### config.mk
export PLATFORM = asap7
export DESIGN_NAME = if_id_hazard_ctrl_flat
export DESIGN_NICKNAME = d
export VERILOG_FILES = /design/src/rtl/hazard_pkg.sv /design/src/rtl/if_id_hazard_ctrl_if.sv /design/src/rtl/sat_counter.sv /design/src/rtl/if_id_hazard_ctrl.sv /design/src/flat_wrapper.sv
export SDC_FILE = /design/constraint.sdc
export NUM_CORES = 1
export LEC_CHECK = 0
export BUFFER_PORTS_ARGS = -buffer_cell BUFx2_ASAP7_75t_R
export CORE_UTILIZATION = 42
export CORNER = TC
export CTS_BUF_LIST = BUFx8_ASAP7_75t_R
export DETAILED_ROUTE_END_ITERATION = 16
export PLACE_DENSITY = 0.72
export SLEW_MARGIN = 20
export SYNTH_ARGS = -nofsm -noshare
export SYNTH_HDL_FRONTEND = slang
export SYNTH_SLANG_ARGS = --single-unit
### constraint.sdc
# times in ps, capacitances in fF
create_clock -name clk -period 514 [get_ports clk]
set_clock_uncertainty 5 [all_clocks]
set_input_delay 77.1 -clock clk [delete_from_list [all_inputs] [get_ports clk]]
set_output_delay 77.1 -clock clk [all_outputs]
set_load 10 [all_outputs]
### src/rtl/hazard_pkg.sv
// Shared definitions for the IF/ID hazard controller.
//   state_t   : recovery FSM states (RUN, FLUSH)
//   REG_W_DEF : default register-address width
//   ZERO_REG  : architectural zero register; a load to it never creates a hazard
package hazard_pkg;

    typedef enum logic {
        ST_RUN   = 1'b0,
        ST_FLUSH = 1'b1
    } state_t;

    localparam int REG_W_DEF = 5;
    localparam int ZERO_REG  = 0;

endpackage

### src/rtl/if_id_hazard_ctrl_if.sv
// Signal bundle between the pipeline datapath and the hazard controller.
//   master : datapath side, drives ID/EX hazard information, receives enables/flushes
//   slave  : controller side, receives hazard information, drives enables/flushes/counters
interface if_id_hazard_ctrl_if #(
    parameter int REG_W = 5,
    parameter int CNT_W = 32
);
    logic [REG_W-1:0] id_rs1;
    logic [REG_W-1:0] id_rs2;
    logic             id_uses_rs2;
    logic             ex_mem_read;
    logic [REG_W-1:0] ex_rd;
    logic             ex_branch_resolved;
    logic             ex_branch_taken;
    logic             ex_prediction;
    logic             dmem_busy;
    logic             pc_write;
    logic             if_write;
    logic             if_id_flush;
    logic             id_ex_flush;
    logic [CNT_W-1:0] stall_count;
    logic [CNT_W-1:0] flush_count;

    modport master (
        output id_rs1, id_rs2, id_uses_rs2, ex_mem_read, ex_rd,
               ex_branch_resolved, ex_branch_taken, ex_prediction, dmem_busy,
        input  pc_write, if_write, if_id_flush, id_ex_flush,
               stall_count, flush_count
    );

    modport slave (
        input  id_rs1, id_rs2, id_uses_rs2, ex_mem_read, ex_rd,
               ex_branch_resolved, ex_branch_taken, ex_prediction, dmem_busy,
        output pc_write, if_write, if_id_flush, id_ex_flush,
               stall_count, flush_count
    );

endinterface

### src/rtl/sat_counter.sv
// Saturating up-counter for event statistics; sticks at all-ones.
//   clk, rst_n : clock, async active-low reset (clears to 0)
//   inc        : count one event this cycle
//   count      : current value
module sat_counter #(
    parameter int W = 32
) (
    input  logic         clk,
    input  logic         rst_n,
    input  logic         inc,
    output logic [W-1:0] count
);

    always_ff @(posedge clk or negedge rst_n) begin
        if (!rst_n) begin
            count <= '0;
        end else if (inc && (count != '1)) begin
            count <= count + W'(1);
        end
    end

endmodule

### src/rtl/if_id_hazard_ctrl.sv
// IF/ID hazard controller: PC / IF/ID enables and IF/ID, ID/EX flushes from
// load-use, branch mispredict and data-memory busy, plus stall/flush statistics.
//   clk, rst_n : clock, async active-low reset
//   bus        : slave side of if_id_hazard_ctrl_if (hazard inputs, control outputs, counters)
//
// state    | meaning
// ---------+---------------------------------------------------------------
// ST_RUN   | normal flow; resolves freeze, mispredict and load-use
// ST_FLUSH | extra cycles of IF/ID flush after a mispredict; cnt = cycles left
module if_id_hazard_ctrl
    import hazard_pkg::*;
#(
    parameter int FLUSH_CYCLES = 1,
    parameter int CNT_W        = 32,
    parameter int REG_W        = REG_W_DEF
) (
    input logic              clk,
    input logic              rst_n,
    if_id_hazard_ctrl_if.slave bus
);

    localparam logic [3:0] CNT_INIT = 4'(FLUSH_CYCLES - 1);

    state_t     state_q, state_d;
    logic [3:0] cnt_q, cnt_d;
    logic       load_use, mispredict;
    logic       stall_inc, flush_inc;
    logic       pc_write, if_write, if_id_flush, id_ex_flush;

    assign load_use = bus.ex_mem_read
                   && (bus.ex_rd != REG_W'(ZERO_REG))
                   && ((bus.ex_rd == bus.id_rs1)
                       || (bus.id_uses_rs2 && (bus.ex_rd == bus.id_rs2)));

    assign mispredict = bus.ex_branch_resolved
                     && (bus.ex_branch_taken != bus.ex_prediction);

    always_ff @(posedge clk or negedge rst_n) begin
        if (!rst_n) begin
            state_q <= ST_RUN;
            cnt_q   <= '0;
        end else begin
            state_q <= state_d;
            cnt_q   <= cnt_d;
        end
    end

    always_comb begin
        state_d     = state_q;
        cnt_d       = cnt_q;
        pc_write    = 1'b1;
        if_write    = 1'b1;
        if_id_flush = 1'b0;
        id_ex_flush = 1'b0;
        stall_inc   = 1'b0;
        flush_inc   = 1'b0;

        if (!rst_n) begin
            // Keep the pipe quiet and bubbled while reset is asserted.
            pc_write    = 1'b0;
            if_write    = 1'b0;
            if_id_flush = 1'b1;
            id_ex_flush = 1'b1;
        end else if (bus.dmem_busy) begin
            // Full freeze: EX re-presents its branch/load after release.
            pc_write    = 1'b0;
            if_write    = 1'b0;
        end else begin
            case (state_q)
                ST_RUN: begin
                    if (mispredict) begin
                        if_write    = 1'b0;
                        if_id_flush = 1'b1;
                        id_ex_flush = 1'b1;
                        flush_inc   = 1'b1;
                        if (FLUSH_CYCLES > 1) begin
                            state_d = ST_FLUSH;
                            cnt_d   = CNT_INIT;
                        end
                    end else if (load_use) begin
                        pc_write    = 1'b0;
                        if_write    = 1'b0;
                        id_ex_flush = 1'b1;
                        stall_inc   = 1'b1;
                    end
                end
                ST_FLUSH: begin
                    if_write    = 1'b0;
                    if_id_flush = 1'b1;
                    if (cnt_q <= 4'd1) begin
                        state_d = ST_RUN;
                        cnt_d   = '0;
                    end else begin
                        cnt_d   = cnt_q - 4'd1;
                    end
                end
                default: begin
                    state_d = ST_RUN;
                    cnt_d   = '0;
                end
            endcase
        end
    end

    assign bus.pc_write    = pc_write;
    assign bus.if_write    = if_write;
    assign bus.if_id_flush = if_id_flush;
    assign bus.id_ex_flush = id_ex_flush;

    sat_counter #(.W(CNT_W)) u_stall_cnt (
        .clk   (clk),
        .rst_n (rst_n),
        .inc   (stall_inc),
        .count (bus.stall_count)
    );

    sat_counter #(.W(CNT_W)) u_flush_cnt (
        .clk   (clk),
        .rst_n (rst_n),
        .inc   (flush_inc),
        .count (bus.flush_count)
    );

endmodule

### src/flat_wrapper.sv
// flat-port wrapper written by rule: the top's interface ports become plain ports
module if_id_hazard_ctrl_flat import hazard_pkg::*;
#(
    parameter int FLUSH_CYCLES = 1,
    parameter int CNT_W        = 32,
    parameter int REG_W        = REG_W_DEF
)
  (clk, rst_n, bus_id_rs1, bus_id_rs2, bus_id_uses_rs2, bus_ex_mem_read, bus_ex_rd, bus_ex_branch_resolved, bus_ex_branch_taken, bus_ex_prediction, bus_dmem_busy, bus_pc_write, bus_if_write, bus_if_id_flush, bus_id_ex_flush, bus_stall_count, bus_flush_count);
  if_id_hazard_ctrl_if #(.REG_W(REG_W), .CNT_W(CNT_W)) bus_i ();
  input logic clk;
  input logic rst_n;
  input wire logic [$bits(bus_i.id_rs1)-1:0] bus_id_rs1;
  input wire logic [$bits(bus_i.id_rs2)-1:0] bus_id_rs2;
  input wire logic [$bits(bus_i.id_uses_rs2)-1:0] bus_id_uses_rs2;
  input wire logic [$bits(bus_i.ex_mem_read)-1:0] bus_ex_mem_read;
  input wire logic [$bits(bus_i.ex_rd)-1:0] bus_ex_rd;
  input wire logic [$bits(bus_i.ex_branch_resolved)-1:0] bus_ex_branch_resolved;
  input wire logic [$bits(bus_i.ex_branch_taken)-1:0] bus_ex_branch_taken;
  input wire logic [$bits(bus_i.ex_prediction)-1:0] bus_ex_prediction;
  input wire logic [$bits(bus_i.dmem_busy)-1:0] bus_dmem_busy;
  output wire logic [$bits(bus_i.pc_write)-1:0] bus_pc_write;
  output wire logic [$bits(bus_i.if_write)-1:0] bus_if_write;
  output wire logic [$bits(bus_i.if_id_flush)-1:0] bus_if_id_flush;
  output wire logic [$bits(bus_i.id_ex_flush)-1:0] bus_id_ex_flush;
  output wire logic [$bits(bus_i.stall_count)-1:0] bus_stall_count;
  output wire logic [$bits(bus_i.flush_count)-1:0] bus_flush_count;
  assign bus_i.id_rs1 = bus_id_rs1;
  assign bus_i.id_rs2 = bus_id_rs2;
  assign bus_i.id_uses_rs2 = bus_id_uses_rs2;
  assign bus_i.ex_mem_read = bus_ex_mem_read;
  assign bus_i.ex_rd = bus_ex_rd;
  assign bus_i.ex_branch_resolved = bus_ex_branch_resolved;
  assign bus_i.ex_branch_taken = bus_ex_branch_taken;
  assign bus_i.ex_prediction = bus_ex_prediction;
  assign bus_i.dmem_busy = bus_dmem_busy;
  assign bus_pc_write = bus_i.pc_write;
  assign bus_if_write = bus_i.if_write;
  assign bus_if_id_flush = bus_i.if_id_flush;
  assign bus_id_ex_flush = bus_i.id_ex_flush;
  assign bus_stall_count = bus_i.stall_count;
  assign bus_flush_count = bus_i.flush_count;
  if_id_hazard_ctrl #(.FLUSH_CYCLES(FLUSH_CYCLES), .CNT_W(CNT_W), .REG_W(REG_W)) u_core (.clk(clk), .rst_n(rst_n), .bus(bus_i));
endmodule
==> qor.yml <==
setup_violations: 0
cp.required_ps: 543
dp_slack_ps: 50.0
m3_length_um: 472
max_freq_mhz: 2150
root_buffer: "BUFx8"
finalCritPeriodShare_pct: 90.4
routedWlPerCell_um: 1.62
p_leak_nw: 55.2
synth_cell_types: 24
grt_pass1_vias: 3604
drive_above_1_share_pct: 36.1
overflow: 0
syn_to_final_growth_pct: 26.3
netlist_instances: 349
power_uw: 331
cts_max_level: 3
power_frac_clock_pct: 42.7
cp.arrival_ps: 494
worst-setup-path-type: "reg -> reg"
holdCritPathClass: "in -> async"
slew_headroom_pct: 53.7
clockBufferDepth: 2
coreArea_sq_um: 124
synth_seq_cells: 69
post-dp-hpwl_um: 757
gp_congestion: 0.527
grt_pass1_wl_um: 1640
critPathLaunchType: "flop"
cp_cell_sequence: "OR5x1 > OR5x1 > OR3x2 > OR4x1 > OAI21x1 > BUFx3 > OR2x2 > XNOR2x1"
dieHeight_um: 13.3
pin_count: 91
maxCapViolations: 0
mappedNetlistArea_sq_um: 53.6
crit_path_top_delay_cell: "DFFASRHQNx1"
cts_num_sinks: 69
hold_viol_final: 0
placed_cell_area_sq_um: 65.2
ant_nets: 0
setup_tns_ps: 0
cts_tree: "built"
yosysSeqAreaShare_pct: 48.8
fin_nets: 539
dr_wl_m4_um: 88
status: "completed"
yosys_warnings: 1
std_cell_rows: 41
r2r_start: "u_core.u_stall_cnt.count[1]"
die_x_um: 13.3
powerDensity_mw_per_mm2: 4890
setup_ws_ps: 49.1
clk_pin_slew_worst_paths_ps: 15
grt_max_degree: 74
fin_area_sq_um: 67.6
vias: 3604
n_antenna_cell: 0
crit_top_cell: "OR5x1"
remaining_drc_errors: 0
cts_buffers: 9
die-area_sq_um: 177
peakVddDrop_mv: 2.61
track_usage_pct: 7.08
rsz0062_at_grt: "no"
maxSlewViolCount: 0
worst_pin_slew_ps: 148
avgSynthCellArea_sq_um: 0.153
startpoint: "u_core.u_stall_cnt.count[1]"
start_util_pct: 43.1
p_sw_uw: 106
io_buffers: 90
period_minus_slack_ps: 465
cts_resized: 0
cts_hold_buf: 0
utilization_pct: 54.4
cts_setup_buffers: 0
switching_share_pct: 31.9
endpoint_kind: "flop"
cp_max_fo: 31
comb_power_share_pct: 19.6
p_int_uw: 225
wl_m2_um: 364
viasPerCell: 5.98
drtIter0Drc: 39
drt_wl_total_um: 975
p_seq_share_pct: 37.7
firstDrtPassIters: 2
clock_latency_ps: 53
cpPeakStageDelay_ps: 79
[layer usage]
| metal | vias up | track usage [%] | share of wire, % |
|---|---|---|---|
| M5 | 0 | 3.29 | 5.0 |
| M2 | 1983 | 14.9 | 37 |
| M3 | 206 | 13.9 | 48 |
| M6 | 0 | 0 | 0 |
| M4 | 61 | 3.02 | 9.0 |
| M1 | 1354 | - | - |
| M7 | - | 0 | 0 |
[placed cells by master (no fill, tap or decap), types with 7 or more instances in the layout]
master	netlist	routed
AND2x2	17	17
BUFx2	2	90
BUFx8	0	13
DFFASRHQNx1	69	69
INVx1	72	75
NAND2x1	7	7
OAI21x1	20	20
OR2x2	10	10
OR3x1	29	29
OR3x2	8	8
OR4x1	17	17
OR4x2	7	7
TIEHIx1	1	69
XNOR2x1	21	21
XNOR2x2	34	34
[final timing paths]
check	to	slack (ps)	cells after the start
max in group asynchronous	u_core.u_flush_cnt.count[29]	411	2
hold reg to reg	u_core.u_flush_cnt.count[31]	56	1
setup / recovery	u_core.u_stall_cnt.count[5]	49	8
hold / removal	u_core.u_stall_cnt.count[18]	43	2
min in group clk	u_core.u_flush_cnt.count[31]	56	1
setup reg to reg	u_core.u_stall_cnt.count[5]	49	8
[layout make-up]
type	instances	area (sq um)
clock buffer	13	2.27
clock inverter	3	0.131
fill	624	56.7
inverter	72	3.15
multi-input combinational	202	23.6
sequential	69	26.2
tap	82	2.39
tie	69	3.02
timing repair buffer	93	6.88
[through the flow]
step           hold WS, ps  cells
3_5_place_dp          55.8    587
5_1_grt               43.9    603
2_1_floorplan         50.9    417
4_1_cts               54.2    603
6_report              43.5    603
3_3_place_gp          56.0    587
[worst max-delay path, delay by kind of cell (launching register included)]
family	cells	cell delay [ps]
xor+xnor	1	22
buf+inv	1	50
flops	1	79
compound gates	1	15
simple gates	5	267
[synthesized netlist by cell type, drive strengths merged]
cell type	n	area [sq um]
NOR2	5	0.437
XOR2	1	0.160
AND4	4	0.408
OA21	5	0.510
XNOR2	55	9.13
OAI21	20	2.33
AND3	2	0.175
AND5	2	0.233
INV	72	3.15
OR2	10	0.875
NAND2	7	0.612
OR3	37	3.35
AND2	17	1.49
AO21	5	0.437
OR4	24	2.55
OR5	6	0.700
AOI21	2	0.233
BUF	5	0.583
TIEHI	1	0.0437
DFFASRHQN	69	26.2
[state kept, by name, summed over array words and instances (netlist names)]
signal	cells
u_core.u_flush_cnt.count	32
u_core.cnt_q	4
u_core.state_q	1
u_core.u_stall_cnt.count	32
[power by group through the flow]
stage,Sequential [mW],Clock (mW),Combinational (mW)
final,0.125,0.141,0.0649
after floorplan,0.126,0,0.0489
after global placement,0.127,0,0.0646
after CTS,0.125,0.143,0.0652
after global routing,0.125,0.149,0.0675
after detailed placement,0.127,0,0.0650
[cell families (layout without fill, tap and decap cells)]
kind of cell,after synthesis,after routing,synth area share (%)
flops,69,69,48.8
simple gates,114,114,20.2
compound gates,32,32,6.56
other cells,1,69,0.0817
xor+xnor,56,56,17.3
buf+inv,77,181,6.97
Power figures use the tool's default switching activity.
